==> src/rtl/uart_rx_if.sv <==
// uart_rx_if
//   Bundles the serial line and receive-side outputs of the UART receiver.
//   slave  : the receiver (samples i_RX_Serial, drives the byte/strobe/status)
//   master : the environment (drives i_RX_Serial, observes the outputs)
//   Signals:
//     i_RX_Serial  raw asynchronous serial line, idle high
//     o_RX_DV      one-cycle strobe, o_RX_Byte holds a new valid byte
//     o_RX_Byte    last correctly framed byte
//     o_Frame_Err  one-cycle strobe, stop bit sampled low
//     o_Busy       receiver state machine is not idle
interface uart_rx_if;
  logic       i_RX_Serial;
  logic       o_RX_DV;
  logic [7:0] o_RX_Byte;
  logic       o_Frame_Err;
  logic       o_Busy;

  modport master (
    output i_RX_Serial,
    input  o_RX_DV,
    input  o_RX_Byte,
    input  o_Frame_Err,
    input  o_Busy
  );

  modport slave (
    input  i_RX_Serial,
    output o_RX_DV,
    output o_RX_Byte,
    output o_Frame_Err,
    output o_Busy
  );
endinterface

==> src/rtl/uart_rx.sv <==
// uart_rx
//   8N1 UART receiver, LSB first. Recovers bytes from an asynchronous serial
//   line using the system clock, strobes each good byte for one cycle and
//   strobes a framing error when the stop bit is low.
//   Parameters:
//     CLKS_PER_BIT  system clocks per serial bit (4..65535)
//   Ports:
//     i_Clock  system clock, rising edge
//     i_Reset  asynchronous active-high reset
//     rx_if    uart_rx_if.slave: serial in, byte/strobes/busy out
//
//   state   | meaning
//   --------+--------------------------------------------------------------
//   S_IDLE  | line idle, waiting for synchronized line to go low
//   S_START | timing to the middle of the start bit, reject glitches
//   S_DATA  | sampling 8 data bits one bit period apart
//   S_STOP  | sampling the stop bit, emitting byte or framing error
//   S_BREAK | line held low after a bad stop bit, wait for it to go high
module uart_rx #(
  parameter int unsigned CLKS_PER_BIT = 217
) (
  input  logic      i_Clock,
  input  logic      i_Reset,
  uart_rx_if.slave  rx_if
);

  localparam int unsigned CW = (CLKS_PER_BIT > 1) ? $clog2(CLKS_PER_BIT) : 1;
  localparam logic [CW-1:0] HALF = CW'((CLKS_PER_BIT - 1) / 2);
  localparam logic [CW-1:0] LAST = CW'(CLKS_PER_BIT - 1);

  typedef enum logic [2:0] {
    S_IDLE  = 3'd0,
    S_START = 3'd1,
    S_DATA  = 3'd2,
    S_STOP  = 3'd3,
    S_BREAK = 3'd4
  } state_t;

  logic          sync1_q, sync2_q;
  logic          rx_s;
  state_t        state_q, state_d;
  logic [CW-1:0] cnt_q, cnt_d;
  logic [2:0]    idx_q, idx_d;
  logic [7:0]    shift_q, shift_d;
  logic [7:0]    byte_q, byte_d;
  logic          dv_q, dv_d;
  logic          fe_q, fe_d;

  // Two-flop synchronizer; resets to the idle (high) line level so a
  // reset release on an idle line never looks like a start edge.
  always_ff @(posedge i_Clock or posedge i_Reset) begin
    if (i_Reset) begin
      sync1_q <= 1'b1;
      sync2_q <= 1'b1;
    end else begin
      sync1_q <= rx_if.i_RX_Serial;
      sync2_q <= sync1_q;
    end
  end

  assign rx_s = sync2_q;

  always_ff @(posedge i_Clock or posedge i_Reset) begin
    if (i_Reset) begin
      state_q <= S_IDLE;
      cnt_q   <= '0;
      idx_q   <= '0;
      shift_q <= '0;
      byte_q  <= '0;
      dv_q    <= 1'b0;
      fe_q    <= 1'b0;
    end else begin
      state_q <= state_d;
      cnt_q   <= cnt_d;
      idx_q   <= idx_d;
      shift_q <= shift_d;
      byte_q  <= byte_d;
      dv_q    <= dv_d;
      fe_q    <= fe_d;
    end
  end

  always_comb begin
    state_d = state_q;
    cnt_d   = cnt_q;
    idx_d   = idx_q;
    shift_d = shift_q;
    byte_d  = byte_q;
    dv_d    = 1'b0;
    fe_d    = 1'b0;

    case (state_q)
      S_IDLE: begin
        if (!rx_s) begin
          state_d = S_START;
          cnt_d   = '0;
        end
      end

      S_START: begin
        if (cnt_q == HALF) begin
          // Mid start bit: still low means a real frame, high means a glitch.
          if (!rx_s) begin
            state_d = S_DATA;
            cnt_d   = '0;
            idx_d   = '0;
          end else begin
            state_d = S_IDLE;
          end
        end else begin
          cnt_d = cnt_q + CW'(1);
        end
      end

      S_DATA: begin
        if (cnt_q == LAST) begin
          shift_d[idx_q] = rx_s;
          cnt_d          = '0;
          if (idx_q == 3'd7) begin
            state_d = S_STOP;
          end else begin
            idx_d = idx_q + 3'd1;
          end
        end else begin
          cnt_d = cnt_q + CW'(1);
        end
      end

      S_STOP: begin
        if (cnt_q == LAST) begin
          cnt_d = '0;
          if (rx_s) begin
            byte_d  = shift_q;
            dv_d    = 1'b1;
            state_d = S_IDLE;
          end else begin
            fe_d    = 1'b1;
            state_d = S_BREAK;
          end
        end else begin
          cnt_d = cnt_q + CW'(1);
        end
      end

      S_BREAK: begin
        if (rx_s) begin
          state_d = S_IDLE;
        end
      end

      default: begin
        state_d = S_IDLE;
      end
    endcase
  end

  assign rx_if.o_RX_DV     = dv_q;
  assign rx_if.o_RX_Byte   = byte_q;
  assign rx_if.o_Frame_Err = fe_q;
  assign rx_if.o_Busy      = (state_q != S_IDLE);

endmodule

==> src/flat_wrapper.sv <==
// flat-port wrapper written by rule: the top's interface ports become plain ports
module uart_rx_flat 
#(
  parameter int unsigned CLKS_PER_BIT = 217
)
  (i_Clock, i_Reset, rx_if_i_RX_Serial, rx_if_o_RX_DV, rx_if_o_RX_Byte, rx_if_o_Frame_Err, rx_if_o_Busy);
  uart_rx_if rx_if_i ();
  input  logic i_Clock;
  input  logic i_Reset;
  input wire logic [$bits(rx_if_i.i_RX_Serial)-1:0] rx_if_i_RX_Serial;
  output wire logic [$bits(rx_if_i.o_RX_DV)-1:0] rx_if_o_RX_DV;
  output wire logic [$bits(rx_if_i.o_RX_Byte)-1:0] rx_if_o_RX_Byte;
  output wire logic [$bits(rx_if_i.o_Frame_Err)-1:0] rx_if_o_Frame_Err;
  output wire logic [$bits(rx_if_i.o_Busy)-1:0] rx_if_o_Busy;
  assign rx_if_i.i_RX_Serial = rx_if_i_RX_Serial;
  assign rx_if_o_RX_DV = rx_if_i.o_RX_DV;
  assign rx_if_o_RX_Byte = rx_if_i.o_RX_Byte;
  assign rx_if_o_Frame_Err = rx_if_i.o_Frame_Err;
  assign rx_if_o_Busy = rx_if_i.o_Busy;
  uart_rx #(.CLKS_PER_BIT(CLKS_PER_BIT)) u_core (.i_Clock(i_Clock), .i_Reset(i_Reset), .rx_if(rx_if_i));
endmodule
==> config.mk <==
export PLATFORM = asap7
export DESIGN_NAME = uart_rx_flat
export DESIGN_NICKNAME = d
export VERILOG_FILES = /design/src/rtl/uart_rx_if.sv /design/src/rtl/uart_rx.sv /design/src/flat_wrapper.sv
export SDC_FILE = /design/constraint.sdc
export NUM_CORES = 1
export LEC_CHECK = 0
export ABC_AREA = 1
export BUFFER_PORTS_ARGS = -buffer_cell BUFx2_ASAP7_75t_R
export CORE_UTILIZATION = 65
export CORNER = WC
export CTS_CLUSTER_DIAMETER = 8
export DETAILED_ROUTE_END_ITERATION = 10
export GPL_ROUTABILITY_DRIVEN = 0
export PLACE_DENSITY = 0.92
export SYNTH_ARGS = -nofsm -noshare
export SYNTH_HDL_FRONTEND = slang
export SYNTH_SLANG_ARGS = --single-unit
==> constraint.sdc <==
# times in ps, capacitances in fF
create_clock -name i_Clock -period 550 [get_ports i_Clock]
set_input_delay 82.5 -clock i_Clock [delete_from_list [all_inputs] [get_ports i_Clock]]
set_output_delay 82.5 -clock i_Clock [all_outputs]
set_load 0.5 [all_outputs]
==> run_results.csv, run 1 <==
group,metric,value,unit
outcome,outcome,"completed",
sta,relSlewSlack,0.307,
sta,setup_violations,0,
worst_setup_path,cp_num_buf_inv,1,
worst_setup_path,slowest_stage,"DFFASRHQNx1",
pwr,leakage,397,nW
synth,synth_top_area_frac,0.400,
global_route,grt-ovfl-total,0,
pwr,peakVddDrop,0.746,mV
synth,async_flop_share,1.00,
worst_setup_path,critical_path_peak_fanout,17,
sta,worst-slew-pin-transition,222,ps
pwr,power.density,2140,nW/µm²
worst_setup_path,crit_start,"u_core.cnt_q[2]",
worst_setup_path,reg2reg_slack,100,ps
floorplanning,io_pins,14,
final_layout,syn2layout_area_growth,12.5,%
synth,synth_area_per_cell,0.137,µm²
route,wl_per_cell,1.32,µm
global_route,grt_max_degree,35,
cts,clock_sinks,34,
sta,final-hold-violation-count,0,
floorplanning,start_util,0.686,
floorplanning,chipWidth,9.04,µm
synth,ys_types,25,
sta,drv_slew,0,
final_layout,nNetsFinal,288,
route,drc,0,
final_layout,n_fill_cell,228,
floorplanning,core_area,47.0,µm²
worst_setup_path,reg2regPathDepth,7,
floorplanning,dieHeight,9.04,µm
sta,fmax,2220,MHz
route,drtIter0Drc,17,
sta,final.period_utilization,0.818,
synth,yosys.area.top_type,"DFFASRHQNx1",
worst_setup_path,path_cells,"AND2x4, NAND2x2, NOR2x2, AND3x1, BUFx2, NAND2x1, OAI21x1",
route,drtPass1Iterations,3,
run,drv_cap,0,
sta,rsz0062_at_grt,"no",
worst_setup_path,r2r_end,"u_core.rx_if.o_RX_Byte[6]",
synth,yosysSeqAreaShare,0.400,
synth,synth_common_cells,"46 x INVx1, 46 x OAI21x1, 34 x DFFASRHQNx1",
cts,cts_buffers,5,
cts,path_clk_slew,48,ps
cts,cts-root-buf,"BUFx2",
worst_hold_path,hp-class,"in2reg",
final_layout,layout-drive-gt1-share,0.182,
sta,clock_skew,7.99,ps
synth,syn_inst,236,
worst_setup_path,cp.required,592,ps
route,vias,1929,
worst_setup_path,endpoint,"u_core.rx_if.o_RX_Byte[6]",
place,dpl_worst_slack,104,ps
worst_setup_path,crit_path_max_incr_delay,133,ps
worst_setup_path,startpoint_type,"flip-flop",
synth,yosys_warnings,1,
synth,ys_ff_latch,34,
worst_setup_path,cpLargestDelayFamily,"simple AND/OR/NAND/NOR gates",
synth,netlist_area,32.2,µm²
route,vias_per_cell,5.74,
worst_setup_path,worst-path-stages,7,
sta,worst_slack,100,ps
route,antenna_left,0,
cts,clk_latency,76,ps
sta,fin_tns_setup,0,ps
worst_setup_path,r2r_start,"u_core.cnt_q[2]",
final_layout,antenna_cells,0,
global_route,grt_pass1_wl,804,µm
route,wirelength,442,µm
worst_setup_path,crit_path_end_kind,"flip-flop",
worst_setup_path,crit_type,"reg2reg",
synth,ys.flop_type,"DFFASRHQNx1",
floorplanning,rows,25,
synth,synth_area_leaders,"DFFASRHQNx1 40%, OAI21x1 17%, NAND2x1 7.1%, INVx1 6.2%, NOR2x1 5.2%",
global_route,grt_use_total,0.0795,
cts,cts.path.max_buffers,2,
floorplanning,dieArea,81.8,µm²
worst_setup_path,critPathArrivalTime,492,ps
cts,tritoncts,"done",
global_route,grt_pass1_vias,1900,
place,dp_hpwl,358,µm
place,port_buffers,13,
cts,htreeDepth,2,
sta,fin_crit,450,ps
-- flip-flops by register name (all words and copies together) (netlist names) --
name / cells
u_core.state_q: 3
u_core.rx_if.o_RX_Byte: 8
u_core.idx_q: 3
u_core.rx_s: 1
u_core.sync1_q: 1
u_core.rx_if.o_RX_DV: 1
u_core.rx_if.o_Frame_Err: 1
u_core.shift_q: 8
u_core.cnt_q: 8
-- power breakdown --
part	internal [mW]	leakage, nW	switching, mW
clock	0.0215	14.6	0.0180
combinational	0.000671	316	0.00379
sequential	0.0333	66.4	0.0000709
total	0.0555	397	0.0218
-- timing repair --
item | 4_1_cts | 5_1_grt
setup buffers | 0 | 0
hold buffers | 1 | 0
resized for setup | 0 | 0
hold endpoints to repair | 1 | 0
setup endpoints to repair | 0 | 0
-- cell type report --
cell class              count  area [µm²]  area share
repair buffers             16        1.17      0.0322
clock buffers               8       0.889      0.0245
inverters                  48        2.14      0.0591
tie cells                  34        1.49      0.0410
flip-flops and latches     34        12.9       0.355
well taps                  50        1.46      0.0402
multi-input cells         146        16.2       0.448
-- worst register-to-register path, delay by kind of cell (launching register included) --
| kind | cells | stage delay, ps |
|---|---|---|
| flops | 1 | 133 |
| compound gates | 1 | 18 |
| buf+inv | 1 | 81 |
| simple gates | 5 | 184 |
-- logic make-up after synthesis --
logic type / after synthesis / synth area share
and+or+nand+nor: 81 / 0.264
DFF: 34 / 0.400
xor gates and xnor gates: 5 / 0.0249
other: 1 / 0.00136
AOI/OAI and AO/OA: 60 / 0.215
buffers and inverters: 55 / 0.0950
-- metal layers --
metal  track usage  routed length [µm]
M3           0.174                 241
M6               0                   0
M7               0                   0
M4          0.0219                  32
M5          0.0278                  11
M2           0.162                 157
-- cell usage in the layout, fill, tap and decap left out --
cell / instances
OAI21x1: 46
INVx1: 45
DFFASRHQNx1: 34
TIEHIx1: 34
NAND2x1: 26
BUFx2: 21
NOR2x1: 19
AND2x2: 8
NAND3x1: 8
AND3x1: 6
AO21x1: 6
AOI21x1: 6
XOR2x2: 5
NAND2x2: 4
INVx2: 3
OR2x2: 3
NOR3x1: 3
BUFx8: 3
AND2x4: 2
NOR2x2: 1
NAND3x2: 1
AO31x2: 1
AO32x1: 1
-- how the worst min path moves through the flow --
| stage | from | to | slack, ps | depth (start not counted) |
|---|---|---|---|---|
| after detailed placement | u_core.sync1_q | u_core.rx_s | 68 | 1 |
| after CTS | rx_if_i_RX_Serial | u_core.sync1_q | 23 | 2 |
| final | rx_if_i_RX_Serial | u_core.sync1_q | 25 | 2 |
| after global routing | rx_if_i_RX_Serial | u_core.sync1_q | 18 | 2 |
| after global placement | u_core.sync1_q | u_core.rx_s | 68 | 1 |
| after floorplan | rx_if_i_RX_Serial | u_core.sync1_q | 64 | 0 |
-- metrics by stage --
step                 util  hold slack [ps]  area (µm²)  instances  power [mW]
floorplan               -             63.6        33.7        269      0.0386
global placement    0.751             67.6        35.3        327      0.0392
detailed placement  0.751             68.2        35.3        327      0.0392
CTS                 0.771             23.1        36.3        336      0.0783
global route        0.771             18.1        36.3        336      0.0805
finish              0.771             24.8        36.3        336      0.0777
Power figures use the tool's default switching activity.
==> run 2, diff against run 1 <==
CORE_UTILIZATION = 61   (was 65)
PLACE_DENSITY = 0.88   (was 0.92)
clock period = 419 ps   (was 550 ps; I/O delays follow)
==> run_results.csv, run 2 (synthesized netlist as in run 1, its figures left out) <==
group,metric,value,unit
outcome,outcome,"completed",
worst_setup_path,critical_path_peak_fanout,17,
route,drtPass1Iterations,3,
global_route,use_m4,0.0198,
route,vias_per_cell,5.73,
cts,htreeDepth,2,
pwr,pwr-share-comb,0.072,
route,wirelength,483,µm
global_route,m3_usage,0.136,
global_route,grt_use_total,0.0752,
final_layout,layout_commonest_cell,"OAI21x1",
pwr,clockPowerShare,0.441,
pwr,finalPower,0.0901,mW
global_route,grt_pass1_wl,837,µm
route,drtIter0Drc,15,
worst_setup_path,r2r_end,"u_core.rx_if.o_RX_Byte[7]",
global_route,grt_util_m2,0.192,
sta,clock_skew,8.06,ps
worst_setup_path,crit_type,"reg2reg",
pwr,power_switching,0.0324,mW
cts,clk_latency,79,ps
place,post-place-cells,343,
floorplanning,chipWidth,9.27,µm
final_layout,final_cell_area,37.4,µm²
worst_setup_path,critPathArrivalTime,454,ps
run,drv_cap,0,
place,port_buffers,13,
final_layout,layout-drive-gt1-share,0.231,
route,vias,2034,
floorplanning,io_pins,14,
place,dpl_cell_area,36.5,µm²
cts,cts_buffers,5,
route,drc,0,
sta,drv_slew,0,
sta,worst_slack,13.3,ps
floorplanning,dieArea,85.9,µm²
route,wl_m3,228,µm
place,dp_hpwl,399,µm
sta,final.period_utilization,0.968,
final_layout,nNetsFinal,305,
worst_hold_path,hp-class,"in2async",
floorplanning,core_area,50.8,µm²
final_layout,fin_util,0.736,
cts,tritoncts,"done",
final_layout,finalNonFillerCells,355,
global_route,grt-busiest-layer,"M2",
global_route,grt_max_degree,27,
pwr,intPower,0.0573,mW
sta,relSlewSlack,0.462,
final_layout,mostFrequentLayoutCells,"46 x OAI21x1, 44 x INVx1, 36 x BUFx2",
sta,worst-slew-pin-transition,172,ps
floorplanning,dieHeight,9.27,µm
cts,cts.path.max_buffers,2,
sta,fin_crit,406,ps
sta,final-hold-violation-count,0,
cts,path_clk_slew,54,ps
sta,whs,13.4,ps
sta,setup_violations,0,
pwr,p_seq_frac,0.486,
worst_setup_path,startpoint_type,"flip-flop",
worst_setup_path,r2r_start,"u_core.cnt_q[3]",
sta,rsz0062_at_grt,"no",
route,wl_m4,41,µm
sta,fin_tns_setup,0,ps
global_route,grt_pass1_vias,1847,
pwr,power.density,2410,nW/µm²
pwr,leakage,424,nW
pwr,peakVddDrop,0.722,mV
floorplanning,rows,26,
sta,fmax,2470,MHz
worst_setup_path,reg2reg_slack,13,ps
final_layout,syn2layout_area_growth,15.9,%
route,wl_per_cell,1.36,µm
final_layout,antenna_cells,0,
place,dpl_worst_slack,17.8,ps
global_route,grt-ovfl-total,0,
cts,clock_sinks,34,
final_layout,n_fill_cell,276,
pwr,swShare,0.359,
floorplanning,start_util,0.635,
worst_setup_path,reg2regPathDepth,7,
worst_setup_path,crit_path_end_kind,"flip-flop",
worst_setup_path,cp.required,467,ps
route,wl_m2,204,µm
cts,cts-root-buf,"BUFx2",
route,antenna_left,0,
[run 2: metal layers]
layer | up-vias | share of wire
M3 | 83 | 0.47
M2 | 1112 | 0.42
M6 | 0 | 0
M4 | 10 | 0.085
M1 | 829 | -
M7 | - | 0
M5 | 0 | 0.017
[run 2: worst max-delay path by stage]
stage | start | end | slack (ps) | cells after the start
final | u_core.cnt_q[3] | u_core.rx_if.o_RX_Byte[7] | 13 | 7
after global routing | u_core.state_q[2] | rx_if_o_Busy | 0.03 | 4
after CTS | u_core.state_q[0] | rx_if_o_Busy | 4 | 4
after detailed placement | u_core.state_q[0] | u_core.idx_q[2] | 18 | 8
after global placement | u_core.state_q[0] | u_core.idx_q[0] | 24 | 8
after floorplan | u_core.state_q[1] | u_core.shift_q[0] | 23 | 7
[run 2: layout make-up]
cell class | instances | area, µm² | share of cell area
repair buffers | 33 | 2.46 | 0.0659
clock buffers | 5 | 0.365 | 0.00975
flip-flops and latches | 34 | 12.9 | 0.345
clock inverters | 3 | 0.248 | 0.00663
tie cells | 34 | 1.49 | 0.0398
inverters | 48 | 2.16 | 0.0577
multi-input cells | 146 | 16.2 | 0.435
well taps | 52 | 1.52 | 0.0406
[run 2: worst max-delay path: stages (launching register included)]
cell and delay [ps]:
DFFASRHQNx1 127, NOR2x1 42, NAND2x2 25, NOR2x2 37
AND3x1 47, BUFx5 54, NAND2x1 25, OAI21x1 15
[run 2: power by group through the flow]
stage | Sequential [mW] | Combinational, mW | Clock, mW
floorplan | 0.0453 | 0.00519 | 0
global placement | 0.0453 | 0.00618 | 0
detailed placement | 0.0453 | 0.00622 | 0
CTS | 0.0438 | 0.00646 | 0.0404
global route | 0.0438 | 0.00695 | 0.0430
finish | 0.0438 | 0.00652 | 0.0398
[run 2: what timing repair did]
| action | in CTS | in global routing |
|---|---|---|
| endpoints found under the setup margin | 0 | 9 |
| setup buffers | 0 | 2 |
| endpoints found under the hold margin | 1 | 0 |
| gates resized for setup | 0 | 1 |
| hold buffers | 2 | 0 |
==> run 3, diff against run 2 <==
ABC_AREA = not set   (was 1)
CORE_UTILIZATION = 60   (was 61)
PLACE_DENSITY = 0.87   (was 0.88)
==> run_results.csv, run 3 <==
group,metric,value,unit
place,dp_hpwl,377,µm
cts,tritoncts,"done",
sta,fin_tns_setup,0,ps
synth,synth_area_per_cell,0.141,µm²
floorplanning,dieArea,79.6,µm²
worst_setup_path,critPathArrivalTime,470,ps
cts,path_clk_slew,54,ps
cts,cts_buffers,5,
cts,cts.path.max_buffers,2,
sta,clock_skew,7.71,ps
synth,async_flop_share,1.00,
route,vias_per_cell,6.34,
worst_setup_path,reg2reg_slack,1,ps
route,drtPass1Iterations,4,
global_route,grt_pass1_wl,826,µm
route,drtIter0Drc,76,
floorplanning,dieHeight,8.92,µm
synth,syn_inst,204,
synth,yosys.area.top_type,"DFFASRHQNx1",
final_layout,nNetsFinal,282,
cts,cts-root-buf,"BUFx2",
floorplanning,start_util,0.621,
outcome,outcome,"completed",
place,port_buffers,13,
route,wl_per_cell,1.46,µm
global_route,grt-ovfl-total,0,
sta,rsz0062_at_grt,"yes",
worst_setup_path,crit_path_end_kind,"flip-flop",
final_layout,final_cell_area,34.8,µm²
place,dpl_cell_area,33.5,µm²
floorplanning,io_pins,14,
synth,ys_types,33,
sta,final-hold-violation-count,0,
final_layout,layout-drive-gt1-share,0.393,
floorplanning,chipWidth,8.92,µm
synth,netlist_area,28.8,µm²
final_layout,mostFrequentLayoutCells,"48 x BUFx2, 34 x DFFASRHQNx1, 34 x TIEHIx1",
sta,drv_slew,0,
route,drc,0,
sta,whs,13.3,ps
worst_setup_path,critical_path_peak_fanout,9,
synth,ys.flop_type,"DFFASRHQNx1",
final_layout,syn2layout_area_growth,20.9,%
sta,setup_violations,0,
pwr,peakVddDrop,0.887,mV
global_route,grt_pass1_vias,1862,
worst_hold_path,hp-class,"in2async",
route,antenna_left,0,
floorplanning,rows,25,
sta,final.period_utilization,0.997,
cts,clk_latency,79,ps
run,drv_cap,0,
cts,htreeDepth,2,
route,wirelength,483,µm
sta,relSlewSlack,0.437,
synth,yosysSeqAreaShare,0.448,
synth,synthMostInstantiatedCell,"DFFASRHQNx1",
synth,synth_top_area_frac,0.448,
sta,fin_crit,418,ps
cts,clock_sinks,34,
pwr,leakage,419,nW
final_layout,antenna_cells,0,
global_route,grt_use_total,0.0822,
route,vias,2093,
global_route,grt_max_degree,27,
synth,yosys_warnings,1,
final_layout,fin_util,0.751,
pwr,power.density,2570,nW/µm²
synth,synth_area_leaders,"DFFASRHQNx1 45%, OA21x2 7.5%, NAND2x1 6.7%, INVx1 3.8%, OR3x1 3.6%",
worst_setup_path,cp.required,471,ps
worst_setup_path,crit_type,"reg2reg",
synth,ys_ff_latch,34,
worst_setup_path,startpoint_type,"flip-flop",
sta,worst-slew-pin-transition,180,ps
synth,synth_common_cells,"34 x DFFASRHQNx1, 25 x INVx1, 22 x NAND2x1",
floorplanning,core_area,46.3,µm²
sta,fmax,2390,MHz
final_layout,layout_commonest_cell,"BUFx2",
-- run 3: worst paths after layout --
check / from / endpoint / depth (start not counted)
min in group i_Clock: rx_if_i_RX_Serial / u_core.sync1_q / 3
max: u_core.cnt_q[5] / u_core.shift_q[5] / 6
max reg2reg: u_core.cnt_q[5] / u_core.shift_q[5] / 6
min: i_Reset / u_core.cnt_q[1] / 2
max in group asynchronous: i_Reset / u_core.cnt_q[6] / 3
min reg2reg: u_core.sync1_q / u_core.rx_s / 1
-- run 3: metrics by stage --
stage	setup slack (ps)	instances	power [mW]
finish	1.14	330	0.0893
global route	-5.53	330	0.0925
CTS	1.40	327	0.0894
detailed placement	-1.58	315	0.0504
global placement	0.181	315	0.0504
floorplan	-6.71	237	0.0494
-- run 3: timing repair --
item,4_1_cts,5_1_grt
pin swaps,1,3
setup buffers,2,3
hold buffers,2,0
gates resized for setup,1,2
endpoints found under the setup margin,10,13
hold endpoints to repair,1,0
-- run 3: critical path, cell delays in order (launching register included) --
cell         delay [ps]
DFFASRHQNx1         117
INVx3                17
OR5x1                74
BUFx6f               37
OR4x2                87
OAI21x1              25
AND2x2               31
-- run 3: where the power goes --
group          internal [mW]  switching (mW)
Combinational       0.000967         0.00417
Clock                 0.0125          0.0275
Sequential            0.0436       0.0000892
Total                 0.0571          0.0317
-- run 3: final cells by class --
class / count / area (µm²)
Clock buffer: 5 / 0.365
Clock inverter: 3 / 0.248
Fill cell: 228 / 11.5
Inverter: 27 / 1.25
Multi-Input combinational cell: 128 / 13.2
Sequential cell: 34 / 12.9
Tap cell: 50 / 1.46
Tie cell: 34 / 1.49
Timing Repair Buffer: 49 / 3.92
-- run 3: cell families after synthesis --
kind of cell,synth area share
AND/OR/NAND/NOR,0.264
flip-flops,0.448
buffers and inverters,0.0938
other,0.00152
AO/OA/AOI/OAI,0.193
-- run 3: layer usage --
layer / GRT usage / vias to the layer above / routed length [µm]
M1: - / 816 / -
M2: 0.196 / 1128 / 176
M3: 0.157 / 133 / 238
M4: 0.0257 / 14 / 57
M5: 0.0236 / 2 / 10
M6: 0 / 0 / 0
M7: 0 / - / 0
